The PDK used here is IHP SG13G2 with a modified .lib file: the timing, capacitance and power values were changed, while the .lef, .gds and wire RC files are unchanged. All results below are for the modified .lib, and differ from what the original PDK gives.

==> config.mk <==
export PLATFORM = ihp-sg13g2
export DESIGN_NAME = intr_ctrl
export DESIGN_NICKNAME = d
export VERILOG_FILES = /design/src/rtl/intr_ctrl.sv
export SDC_FILE = /design/constraint.sdc
export NUM_CORES = 1
export LEC_CHECK = 0
export ABC_CLOCK_PERIOD_IN_PS = 800
export BUFFER_PORTS_ARGS = -buffer_cell sg13g2_buf_2
export CORE_AREA = 18 18 81 84
export DETAILED_ROUTE_END_ITERATION = 16
export DIE_AREA = 0 0 99 102
export LIB_FILES = /design/modified/sg13g2_stdcell_typ_1p20V_25C.lib
export RECOVER_POWER = 50
export SYNTH_ARGS = -nofsm -noshare
export SYNTH_HDL_FRONTEND = slang
export SYNTH_SLANG_ARGS = --single-unit
==> constraint.sdc <==
create_clock -name clk -period 0.8 [get_ports clk]
set_input_delay 0.04 -clock clk [delete_from_list [all_inputs] [get_ports clk]]
set_output_delay 0.04 -clock clk [all_outputs]
set_load 0.01 [all_outputs]
==> src/rtl/intr_ctrl.sv <==
// intr_ctrl - multi-source interrupt controller.
//
// Collects N_SRC interrupt sources and latches each one as pending. A
// software-writable mask selects which pending sources may raise a request.
// One prioritised request goes to the cpu over the irr/ack handshake, and
// the index of the requesting source is presented on irq_id. Index 0 has the
// highest priority. Once a request is raised it is not preempted.
//
// Parameters:
//   N_SRC    number of interrupt sources (1..16)
//   ID_W     width of irq_id; 2**ID_W must be >= N_SRC
//   EDGE     1 = rising-edge sensitive sources, 0 = level sensitive
//   MASK_RST reset value of the mask register
//
// Ports:
//   clk         system clock
//   reset       synchronous, active-high reset
//   src         raw interrupt sources, synchronous to clk
//   mask_we     mask write strobe
//   mask_wdata  new mask value (1 = enabled)
//   mask        current mask register
//   pending     current pending register
//   irr         interrupt request to cpu
//   irq_id      index of the requested source, valid while irr=1
//   ack         cpu acknowledge, single-cycle pulse
//
// state | meaning
// IDLE  | no request outstanding; waits for a pending and enabled source
// REQ   | irr asserted for irq_id; waits for ack

module intr_ctrl #(
  parameter int               N_SRC    = 4,
  parameter int               ID_W     = 2,
  parameter bit               EDGE     = 1'b1,
  parameter logic [N_SRC-1:0] MASK_RST = '1
) (
  input  logic             clk,
  input  logic             reset,
  input  logic [N_SRC-1:0] src,
  input  logic             mask_we,
  input  logic [N_SRC-1:0] mask_wdata,
  output logic [N_SRC-1:0] mask,
  output logic [N_SRC-1:0] pending,
  output logic             irr,
  output logic [ID_W-1:0]  irq_id,
  input  logic             ack
);

  typedef enum logic {IDLE = 1'b0, REQ = 1'b1} state_t;

  state_t           state_q, state_d;
  logic [N_SRC-1:0] src_q;
  logic [N_SRC-1:0] pending_q, pending_d;
  logic [N_SRC-1:0] mask_q, mask_d;
  logic [ID_W-1:0]  irq_id_q, irq_id_d;
  logic [N_SRC-1:0] ev;
  logic [N_SRC-1:0] clr;
  logic [N_SRC-1:0] active;
  logic [ID_W-1:0]  sel_id;

  // src_q is captured even during reset, so a source that is already high
  // when reset is released does not look like a fresh rising edge.
  always_ff @(posedge clk) begin
    src_q <= src;
  end

  always_comb begin
    if (EDGE) begin
      ev = src & ~src_q;
    end else begin
      ev = src;
    end
  end

  // Only the source currently being requested can be cleared, and only by
  // an ack that arrives while a request is outstanding.
  always_comb begin
    clr = '0;
    for (int i = 0; i < N_SRC; i++) begin
      clr[i] = (state_q == REQ) && ack && (irq_id_q == ID_W'(i));
    end
  end

  // Set wins over clear, so an event coinciding with its own ack re-pends.
  always_comb begin
    pending_d = ev | (pending_q & ~clr);
  end

  always_comb begin
    mask_d = mask_we ? mask_wdata : mask_q;
  end

  assign active = pending_q & mask_q;

  // Lowest set index wins; scanning downward lets it overwrite the others.
  always_comb begin
    sel_id = '0;
    for (int i = N_SRC - 1; i >= 0; i--) begin
      if (active[i]) begin
        sel_id = ID_W'(i);
      end
    end
  end

  // Datapath registers.
  always_ff @(posedge clk) begin
    if (reset) begin
      pending_q <= '0;
      mask_q    <= MASK_RST;
      irq_id_q  <= '0;
    end else begin
      pending_q <= pending_d;
      mask_q    <= mask_d;
      irq_id_q  <= irq_id_d;
    end
  end

  // State register.
  always_ff @(posedge clk) begin
    if (reset) begin
      state_q <= IDLE;
    end else begin
      state_q <= state_d;
    end
  end

  // Next-state logic. irq_id is latched on the way into REQ and held there,
  // which is what keeps a higher-priority arrival from preempting.
  always_comb begin
    state_d  = state_q;
    irq_id_d = irq_id_q;
    unique case (state_q)
      IDLE: begin
        if (|active) begin
          state_d  = REQ;
          irq_id_d = sel_id;
        end
      end
      REQ: begin
        if (ack) begin
          state_d = IDLE;
        end
      end
      default: state_d = IDLE;
    endcase
  end

  // Output logic.
  always_comb begin
    irr     = (state_q == REQ);
    irq_id  = irq_id_q;
    mask    = mask_q;
    pending = pending_q;
  end

endmodule

==> ihp-sg13g2_excerpts/config.mk <==
# Excerpt of ihp-sg13g2/config.mk
# The design's config.mk overrides what is set with ?=.
export DONT_USE_CELLS += \
sg13g2_lgcp_1 \
sg13g2_sighold \
sg13g2_slgcp_1 \
sg13g2_dfrbp_2
export MIN_ROUTING_LAYER    ?= Metal2
export MAX_ROUTING_LAYER    ?= Metal5
==> ihp-sg13g2_excerpts/tech.lef <==
# Excerpt of ihp-sg13g2/lef/sg13g2_tech.lef
LAYER Metal2
  TYPE ROUTING ;
  DIRECTION VERTICAL ;
  PITCH 0.48 ;
  WIDTH 0.20 ;
END Metal2
LAYER Metal3
  TYPE ROUTING ;
  DIRECTION HORIZONTAL ;
  PITCH 0.42 ;
  WIDTH 0.20 ;
END Metal3
LAYER Metal4
  TYPE ROUTING ;
  DIRECTION VERTICAL ;
  PITCH 0.48 ;
  WIDTH 0.20 ;
END Metal4
LAYER Metal5
  TYPE ROUTING ;
  DIRECTION HORIZONTAL ;
  PITCH 0.42 ;
  WIDTH 0.20 ;
END Metal5
# Excerpt of ihp-sg13g2/lef/sg13g2_stdcell.lef
SITE CoreSite
  CLASS CORE ;
  SIZE 0.48 BY 3.78 ;
END CoreSite
==> ihp-sg13g2_excerpts/setRC.tcl <==
# Excerpt of ihp-sg13g2/setRC.tcl
# kohm/um and pF/um, for estimates until the routed wires are extracted.
set_layer_rc -layer Metal2 -resistance 2.53519E-03 -capacitance 1.69121E-04
set_layer_rc -layer Metal3 -resistance 1.54329E-03 -capacitance 1.82832E-04
set_layer_rc -layer Metal4 -resistance 6.31424E-04 -capacitance 1.66454E-04
set_layer_rc -layer Metal5 -resistance 6.84051E-04 -capacitance 8.57431E-05
set_wire_rc -signal -resistance 2.07259E-03 -capacitance 1.73072E-04
set_wire_rc -clock -resistance 2.48603E-03 -capacitance 1.44812E-04
==> ihp-sg13g2_excerpts/modified/cells.lib <==
/* modified .lib: these are not the original PDK's values */
/* An excerpt, not the whole library; the values are the modified ones that the flow read. Cells:
   for some kinds of gate, the type with the most instances after synthesis. It also covers part of
   the worst setup path after layout. Some of that path's arcs have their delay table, with only the
   index points near the path's slews and loads. Further tables are examples, with their first few
   index points only. Everything else is left out. */
/* /design/modified/sg13g2_stdcell_typ_1p20V_25C.lib (modified) */
library (sg13g2_stdcell_typ_1p20V_25C) {
  delay_model : table_lookup;
  capacitive_load_unit (1,pf);
  leakage_power_unit : "1pW";
  time_unit : "1ns";
  voltage_unit : "1V";
  nom_voltage : 1.2;
  power_lut_template (POWER_7x7ds1) {
    variable_1 : input_transition_time;
    variable_2 : total_output_net_capacitance;
  }
  lu_table_template (TIMING_DELAY_7x7ds1) {
    variable_1 : input_net_transition;
    variable_2 : total_output_net_capacitance;
  }
  power_lut_template (passive_POWER_7x1ds1) {
    variable_1 : input_transition_time;
  }
  cell (sg13g2_a21oi_1) {
    area : 9.072;
    cell_leakage_power : 69.831;
    pin (Y) {
      direction : "output";
      function : "!((A1*A2)+B1)";
      max_capacitance : 0.3;
      timing () {
        related_pin : "A2";
        timing_sense : negative_unate;
        timing_type : combinational;
        cell_fall (TIMING_DELAY_7x7ds1) {
          index_1 ("0.0186, 0.0966");
          index_2 ("0.001, 0.0234, 0.039");
          values ( \
            "0.0236123, 0.0746512, 0.109217", \
            "0.0391636, 0.0948148, 0.129667" \
          );
        }
      }
    }
    pin (A1) {
      direction : "input";
      capacitance : 0.0029235;
    }
    pin (A2) {
      direction : "input";
      capacitance : 0.00295801;
    }
    pin (B1) {
      direction : "input";
      capacitance : 0.00279194;
    }
  }
  cell (sg13g2_buf_2) {
    area : 9.072;
    cell_leakage_power : 108.927;
    pin (X) {
      direction : "output";
      function : "A";
      max_capacitance : 0.6;
      timing () {
        related_pin : "A";
        timing_sense : positive_unate;
        timing_type : combinational;
        cell_rise (TIMING_DELAY_7x7ds1) {
          index_1 ("0.0186, 0.0966, 0.174");
          index_2 ("0.001, 0.0468");
          values ( \
            "0.0392478, 0.0883414", \
            "0.0654559, 0.115306", \
            "0.0824131, 0.1333" \
          );
        }
      }
    }
    pin (A) {
      direction : "input";
      capacitance : 0.00371935;
    }
  }
  cell (sg13g2_dfrbpq_1) {
    area : 48.9888;
    cell_leakage_power : 326.73;
    pin (Q) {
      direction : "output";
      function : "IQ";
      max_capacitance : 0.3;
      timing () {
        related_pin : "CLK";
        timing_sense : non_unate;
        timing_type : rising_edge;
        cell_rise (TIMING_DELAY_7x7ds1) {
          index_1 ("0.0186, 0.0966");
          index_2 ("0.0234, 0.039, 0.0648");
          values ( \
            "0.128502, 0.153626, 0.19531", \
            "0.150627, 0.175818, 0.217295" \
          );
        }
      }
    }
    pin (CLK) {
      direction : "input";
      capacitance : 0.00312974;
      internal_power () {
        rise_power (passive_POWER_7x1ds1) {
          index_1 ("0.0186, 0.0966, 0.174");
          values ( \
            "0.0175644, 0.0169502, 0.0169922" \
          );
        }
      }
    }
    pin (D) {
      direction : "input";
      capacitance : 0.00160417;
    }
    pin (RESET_B) {
      direction : "input";
      capacitance : 0.00574793;
    }
    ff (IQ,IQN) {
      clear : "RESET_B'";
      clocked_on : "CLK";
      next_state : "D";
    }
  }
  cell (sg13g2_inv_1) {
    area : 5.4432;
    cell_leakage_power : 32.7617;
    pin (Y) {
      direction : "output";
      function : "!(A)";
      max_capacitance : 0.3;
      timing () {
        related_pin : "A";
        timing_sense : negative_unate;
        timing_type : combinational;
        cell_rise (TIMING_DELAY_7x7ds1) {
          index_1 ("0.0186, 0.0966, 0.174");
          index_2 ("0.001, 0.0234");
          values ( \
            "0.0106936, 0.0441464", \
            "0.0207134, 0.0662371", \
            "0.0257188, 0.0837356" \
          );
        }
      }
    }
    pin (A) {
      direction : "input";
      capacitance : 0.00329757;
    }
  }
  cell (sg13g2_mux2_1) {
    area : 18.144;
    cell_leakage_power : 234.022;
    pin (X) {
      direction : "output";
      function : "(!S*A0)+(S*A1)";
      max_capacitance : 0.3;
      timing () {
        related_pin : "A0";
        timing_sense : positive_unate;
        timing_type : combinational;
        cell_rise (TIMING_DELAY_7x7ds1) {
          index_1 ("0.0186, 0.0966, 0.174");
          index_2 ("0.001, 0.0234");
          values ( \
            "0.0388812, 0.0736365", \
            "0.056359, 0.091278", \
            "0.0682525, 0.103611" \
          );
        }
      }
      internal_power () {
        related_pin : "S";
        rise_power (POWER_7x7ds1) {
          index_1 ("0.0186, 0.0966, 0.174");
          index_2 ("0.001, 0.0234");
          values ( \
            "0.0126167, 0.0131457", \
            "0.0124897, 0.012992", \
            "0.0124464, 0.0128502" \
          );
        }
      }
    }
    pin (A0) {
      direction : "input";
      capacitance : 0.00380935;
    }
    pin (A1) {
      direction : "input";
      capacitance : 0.00395192;
    }
    pin (S) {
      direction : "input";
      capacitance : 0.00691892;
    }
  }
  cell (sg13g2_nand2_2) {
    area : 10.8864;
    pin (Y) {
      direction : "output";
      function : "!(A*B)";
      max_capacitance : 0.6;
      timing () {
        related_pin : "A";
        timing_sense : negative_unate;
        timing_type : combinational;
        cell_fall (TIMING_DELAY_7x7ds1) {
          index_1 ("0.0186, 0.0966");
          index_2 ("0.001, 0.0468");
          values ( \
            "0.0152675, 0.0706679", \
            "0.0267653, 0.0934368" \
          );
        }
      }
    }
    pin (A) {
      direction : "input";
      capacitance : 0.00766052;
    }
    pin (B) {
      direction : "input";
      capacitance : 0.00782699;
    }
  }
  cell (sg13g2_nand2b_1) {
    area : 9.072;
    cell_leakage_power : 84.8879;
    pin (Y) {
      direction : "output";
      function : "!(!A_N*B)";
      max_capacitance : 0.3;
    }
    pin (A_N) {
      direction : "input";
      capacitance : 0.00307179;
    }
    pin (B) {
      direction : "input";
      capacitance : 0.00414476;
    }
  }
  cell (sg13g2_nor2_1) {
    area : 7.2576;
    cell_leakage_power : 53.071;
    pin (Y) {
      direction : "output";
      function : "!(A+B)";
      max_capacitance : 0.3;
      timing () {
        related_pin : "A";
        timing_sense : negative_unate;
        timing_type : combinational;
        cell_rise (TIMING_DELAY_7x7ds1) {
          index_1 ("0.0186, 0.0966");
          index_2 ("0.001, 0.0234");
          values ( \
            "0.0369142, 0.152167", \
            "0.0577373, 0.179555" \
          );
        }
      }
    }
    pin (A) {
      direction : "input";
      capacitance : 0.00340556;
    }
    pin (B) {
      direction : "input";
      capacitance : 0.00326935;
    }
  }
  cell (sg13g2_o21ai_1) {
    area : 9.072;
    cell_leakage_power : 67.1192;
    pin (Y) {
      direction : "output";
      function : "!((A1+A2)*B1)";
      max_capacitance : 0.3;
      timing () {
        related_pin : "A2";
        timing_sense : negative_unate;
        timing_type : combinational;
        cell_rise (TIMING_DELAY_7x7ds1) {
          index_1 ("0.0186, 0.0966");
          index_2 ("0.001, 0.0234");
          values ( \
            "0.0532203, 0.196891", \
            "0.0799866, 0.229313" \
          );
        }
      }
    }
    pin (A1) {
      direction : "input";
      capacitance : 0.0034727;
    }
    pin (A2) {
      direction : "input";
      capacitance : 0.00344082;
    }
    pin (B1) {
      direction : "input";
      capacitance : 0.00330592;
    }
  }
  cell (sg13g2_or2_1) {
    area : 9.072;
    cell_leakage_power : 70.0859;
    pin (X) {
      direction : "output";
      function : "(A+B)";
      max_capacitance : 0.3;
      timing () {
        related_pin : "B";
        timing_sense : positive_unate;
        timing_type : combinational;
        cell_fall (TIMING_DELAY_7x7ds1) {
          index_1 ("0.0186, 0.0966");
          index_2 ("0.001, 0.0234, 0.039");
          values ( \
            "0.0636521, 0.111588, 0.138122", \
            "0.087303, 0.13588, 0.162653" \
          );
        }
      }
      internal_power () {
        related_pin : "B";
        rise_power (POWER_7x7ds1) {
          index_1 ("0.0186, 0.0966");
          index_2 ("0.001, 0.0234");
          values ( \
            "0.00792485, 0.0085425", \
            "0.00752389, 0.0080054" \
          );
        }
      }
    }
    pin (A) {
      direction : "input";
      capacitance : 0.003555;
    }
    pin (B) {
      direction : "input";
      capacitance : 0.00330785;
    }
  }
  cell (sg13g2_tiehi) {
    area : 7.2576;
    cell_leakage_power : 40.6463;
    pin (L_HI) {
      direction : "output";
      function : "1";
    }
  }
}
Results with the modified .lib:
* After elaboration in Yosys (flattened, before gate mapping)
Index checks and enable logic that the tools add are counted.
Storage, ports and cells: output and inout port bits 11, flip-flop bits (word level) 15, bits of input ports 12
Cells by class: reductions and logical operators 8, bitwise operators 7, equal/unequal tests 3, multiplexer cells 7
Operator list (number):
- bitwise AND 4 bit | 3
- 2-to-1 mux 2 bit | 4
- NOT 4 bit | 2
- logical AND 1 bit | 5
- == test 2 bit (second input constant) | 2
- OR 4 bit | 1
- OR reduction 4 bit | 1
- == test 2 x 1 -> 1 bit (second input constant) | 1
- logical NOT 2 bit | 1
- 2-to-1 mux 1 bit | 2
- one-hot mux 1 bit (2 select lines) | 1
- AND reduction 2 bit | 1
- NOT 1 bit | 1

* Depth between registers and ports, before layout
word-level depth 5, gate-level depth with buffers 4, gate-level depth less buffers 4

* Worst setup path before layout
No wires, ideal clock.
kind flip-flop to flip-flop, start point register state_q (netlist: irr), end point register pending_q[0] (netlist: pending[0]), data required time 0.732 ns, arrival 0.356 ns, stages on the path, launching flop included 5, setup slack 0.376 ns, path buffers 0, cells stage by stage dfrbpq_1 > nand2_2 > or2_1 > o21ai_1 > a21oi_1
On the way: longest elaborated chain between the ends 5
Ends and longest elaborated chain:
- start, declared | RTL line 51 | state_t state_q, state_d;
- start signal, assigned | RTL line 123 | state_q <= state_d;
- logical AND 1 bit (2 in series) | RTL line 80 | clr[i] = (state_q == REQ) && ack && (irq_id_q == ID_W'(i));
- NOT 4 bit | RTL line 86 | pending_d = ev | (pending_q & ~clr);
- bitwise AND 4 bit | RTL line 86
- OR 4 bit | RTL line 86
- end signal, assigned | RTL line 112 | pending_q <= pending_d;
- end, declared | RTL line 53 | logic [N_SRC-1:0] pending_q, pending_d;
No other way between the ends. A chain may end at the register's enable or synchronous reset.

* Final worst setup path
Same ends and word-level chain as after synthesis.

* Use of the excerpt's cells after synthesis
Instances and area:
- dfrbpq_1 | number 15, area 734.8 µm²
- or2_1 | number 6, area 54.4 µm²
- mux2_1 | number 5, area 90.7 µm²
- nor2_1 | number 5, area 36.3 µm²
- a21oi_1 | number 4, area 36.3 µm²
- o21ai_1 | number 4, area 36.3 µm²
- nand2b_1 | number 3, area 27.2 µm²
- inv_1 | number 2, area 10.9 µm²
- nand2_2 | number 1, area 10.9 µm²
- buf_2 | number 1, area 9.1 µm²
- tiehi | number 1, area 7.3 µm²
- types not in the excerpt (6) | number 11, area 105.1 µm²
- all cells | number 58, area 1159.3 µm²

* Slew, load and delay along the final worst setup path
With extracted wires. A load is pins plus wire; the timer also models wire resistance, so a delay can differ from the table's value at that load.
Launch: kind flip-flop to flip-flop, clock arrival at the launching flip-flop 0.1286 ns
Arc by arc:
- dfrbpq_1 | timing arc CLK->Q, edge in and out rise->rise, wire delay to the input 0.0000 ns, input slew 0.0349 ns, load capacitance 0.0394 pF, arc delay 0.1588 ns
- nand2_2 | timing arc A->Y, edge in and out rise->fall, wire delay to the input 0.0002 ns, input slew 0.0956 ns, load capacitance 0.0084 pF, arc delay 0.0373 ns
- or2_1 | timing arc B->X, edge in and out fall->fall, wire delay to the input 0.0000 ns, input slew 0.0269 ns, load capacitance 0.0127 pF, arc delay 0.0911 ns
- o21ai_1 | timing arc A2->Y, edge in and out fall->rise, wire delay to the input 0.0001 ns, input slew 0.0409 ns, load capacitance 0.0059 pF, arc delay 0.0924 ns
- a21oi_1 | timing arc A2->Y, edge in and out rise->fall, wire delay to the input 0.0001 ns, input slew 0.0853 ns, load capacitance 0.0029 pF, arc delay 0.0415 ns
At the end point: arrival 0.5503 ns, data required time 0.8643 ns, setup slack 0.3140 ns

Results with the modified .lib:
==> metrics.log <==
[metrics] flip-flop and latch count after synthesis: 15
[metrics] endpoints failing hold: 0
[metrics] kind of end point of the critical path: flip-flop
[metrics] largest cells by area after synthesis: dfrbpq_1, mux2_1, or2_1, a21oi_1, nor2_1
[metrics] Pins Over Slew Limit: 0
[metrics] relative max-transition margin: 0.9535
[metrics] RSZ-0062 raised after global routing: no
[metrics] area share of the largest cell type after synthesis: 0.6339
[metrics] worst-case reg-to-reg path depth: 4
[metrics] number of violations reported at the end of detailed-routing iteration 0: 14
[metrics] worst hold path stage count: 2
[metrics] Tapcell Cnt: 0
[metrics] leading post-synthesis cells by instance count: dfrbpq_1, or2_1, mux2_1, nor2_1
[metrics] Mapped Cells: 58
[metrics] overall overflow remaining after global route: 0
[metrics] clock transition at the registers of the reported paths: 0.03 ns
[metrics] Die Footprint: 10,100 um2
[metrics] core outline area: 4010 um2
[metrics] CTS Sinks: 15
[metrics] share of post-route cells with drive strength above 1: 0.1827
[metrics] mux share of post-synthesis cell area: 0.07825
[metrics] number of max-capacitance violations reported: 0
[metrics] worst supply voltage drop on vdd: 6285 uV
[metrics] Horiz. Die Dim: 99 um
[metrics] Worst EP arrival: 0.55 ns
[metrics] Avg Inst Size Synth: 19.99 um2
[metrics] fraction of the mapped netlist area in compound gates: 0.1032
[metrics] Post-Route Skew: 0.001612 ns
[metrics] total routed wirelength: 2249 um
[metrics] post-detailed-route via-to-cell ratio: 4.712
[metrics] Metal2 Wirelength: 1252 um
[metrics] classification of the worst setup path: reg2reg
[metrics] pin count of the biggest net entering global routing: 9
[metrics] crit-path max FO: 7
[metrics] sequential cell area fraction in the yosys report: 0.6339
[metrics] required time at the worst-slack endpoint: 0.86 ns
[metrics] count of buffers added by post-CTS timing repair for setup: 0
[metrics] dominant cell type by area after synthesis: dfrbpq_1
[metrics] area fraction in and, or, nand and nor cells after synthesis: 0.1612
[metrics] pwr dens: 1411 nW/um2
[metrics] number of placed I/O pins: 23
[metrics] wire length of the first global-routing pass: 3816 um
[metrics] number of nets still failing antenna checks after routing: 0
[metrics] routed length on Metal4: 20 um
[metrics] number of antenna violations at the first check in global routing: 0
[metrics] initial standard-cell utilization of the core: 0.2891
[metrics] DRC errors left: 0
[metrics] Ys Warns: 1
[metrics] Resize count post-CTS: 0
[metrics] total routing usage reported by global routing: 0.03734
[metrics] amount of wire on Metal3 after detailed routing: 976 um
[metrics] Final Setup Violations: 0
[metrics] slew of the pin with the lowest slew margin: 0.1165 ns
[metrics] cell area after technology mapping: 1159 um2
[metrics] Worst-Skew Late Latency: 0.13 ns
[metrics] average detailed-routed wire length per instance: 21.63 um
[metrics] largest family of logic cells by synthesized area: simple AND/OR/NAND/NOR gates
[metrics] leakage power total: 0.1093 uW
[metrics] max-fanout violation count: 0
[metrics] NumNets Final: 117
[metrics] global placement routability congestion: 0.5469
[metrics] DP Wirelength: 1810 um
[metrics] CTS root buf: buf_2
[metrics] sum of negative setup slack: 0 ns
[metrics] Final Cycle Share: 0.6075
[metrics] most frequent cell after synthesis: dfrbpq_1
[metrics] outcome: completed
[metrics] Hold Slack: 0.04787 ns
[metrics] xor/xnor share of the synthesized area: 0
[metrics] first drt pass iteration count: 2
[metrics] shortest clock period the worst path allows after layout: 0.4860 ns
[metrics] area added between synthesis and finish: 34.43%
[metrics] number of distinct library cells after synthesis: 17
[metrics] H-Tree Depth: 2
[metrics] Port-buffer cells: 22
[metrics] number of buffers between clock root and the deepest sink: 2
[metrics] category of the worst setup path launch point: flip-flop
[metrics] total inserted antenna cells: 0
[metrics] total vias in the final route: 490
[metrics] die height: 102 um
[metrics] sum of internal, switching and leakage power: 2198 uW
[metrics] Max Freq: 2058 MHz
[metrics] class of the most critical hold timing path: in2reg
[metrics] vias in the first global route: 584
[metrics] count of standard-cell rows: 17
[metrics] CTS buffer count: 5
[metrics] TritonCTS clock tree: done
[metrics] Primary FF master, synth: dfrbpq_1
[cell usage in the layout, fill, tap and decap left out, types with 4 or more instances in the layout]
master / n
mux2_1: 5
dfrbpq_1: 15
tiehi: 15
dlygate4sd3_1: 4
or2_1: 6
o21ai_1: 4
a21oi_1: 4
buf_1: 10
nor2_1: 5
buf_2: 18
[sequential cells by signal, indices dropped and copies added, names as in the netlist]
register  cells
irq_id        2
irr           1
mask          4
pending       4
src_q         4
[where the power goes]
| part | internal, uW | switching (uW) |
|---|---|---|
| combinational | 102 | 77.2 |
| clock | 138 | 183 |
| sequential | 1660 | 35.1 |
[routing by layer]
metal / GRT usage / share of wire
Metal2: 0.09497 / 0.56
Metal3: 0.05797 / 0.43
Metal4: 0 / 0.0089
Metal5: 0 / 0
[final timing paths]
kind	from	to	slack, ns
min reg2reg	src_q[0]	pending[0]	0.17
min	reset	mask[3]	0.05
max	irr	pending[0]	0.31
max reg2reg	irr	pending[0]	0.31
[layout make-up]
class                   instances  area [um2]
clock inverters                 1       5.443
flip-flops and latches         15       734.8
inverters                       2       10.89
tie cells                      15       108.9
repair buffers                 27       255.8
fillers                       272        2451
clock buffers                   5       45.36
multi-input cells              39       397.4
[cells by family after synthesis]
kind of cell,count (synthesis)
flops,15
compound gates,12
other cells,1
mux,5
simple gates,22
buf+inv,3
[per-stage QoR]
| step | cells | util | instance area (um2) | worst slack, ns |
|---|---|---|---|---|
| 2_1_floorplan | 72 | - | 1261 | 0.3761 |
| 3_3_place_gp | 94 | 0.3638 | 1459 | 0.3520 |
| 3_5_place_dp | 94 | 0.3638 | 1459 | 0.3193 |
| 4_1_cts | 104 | 0.3928 | 1575 | 0.3104 |
| 5_1_grt | 104 | 0.3887 | 1559 | 0.2627 |
| 6_report | 104 | 0.3887 | 1559 | 0.3140 |
[what timing repair did]
action / CTS / global route
endpoints found under the setup margin: 0 / 0
hold buffers: 4 / 0
hold endpoints to repair: 4 / 0
[critical path, cell delays in order, from the launching register on]
cell and delay (ns):
dfrbpq_1 0.16, nand2_2 0.04, or2_1 0.09, o21ai_1 0.09, a21oi_1 0.04
Power figures use the tool's default switching activity.
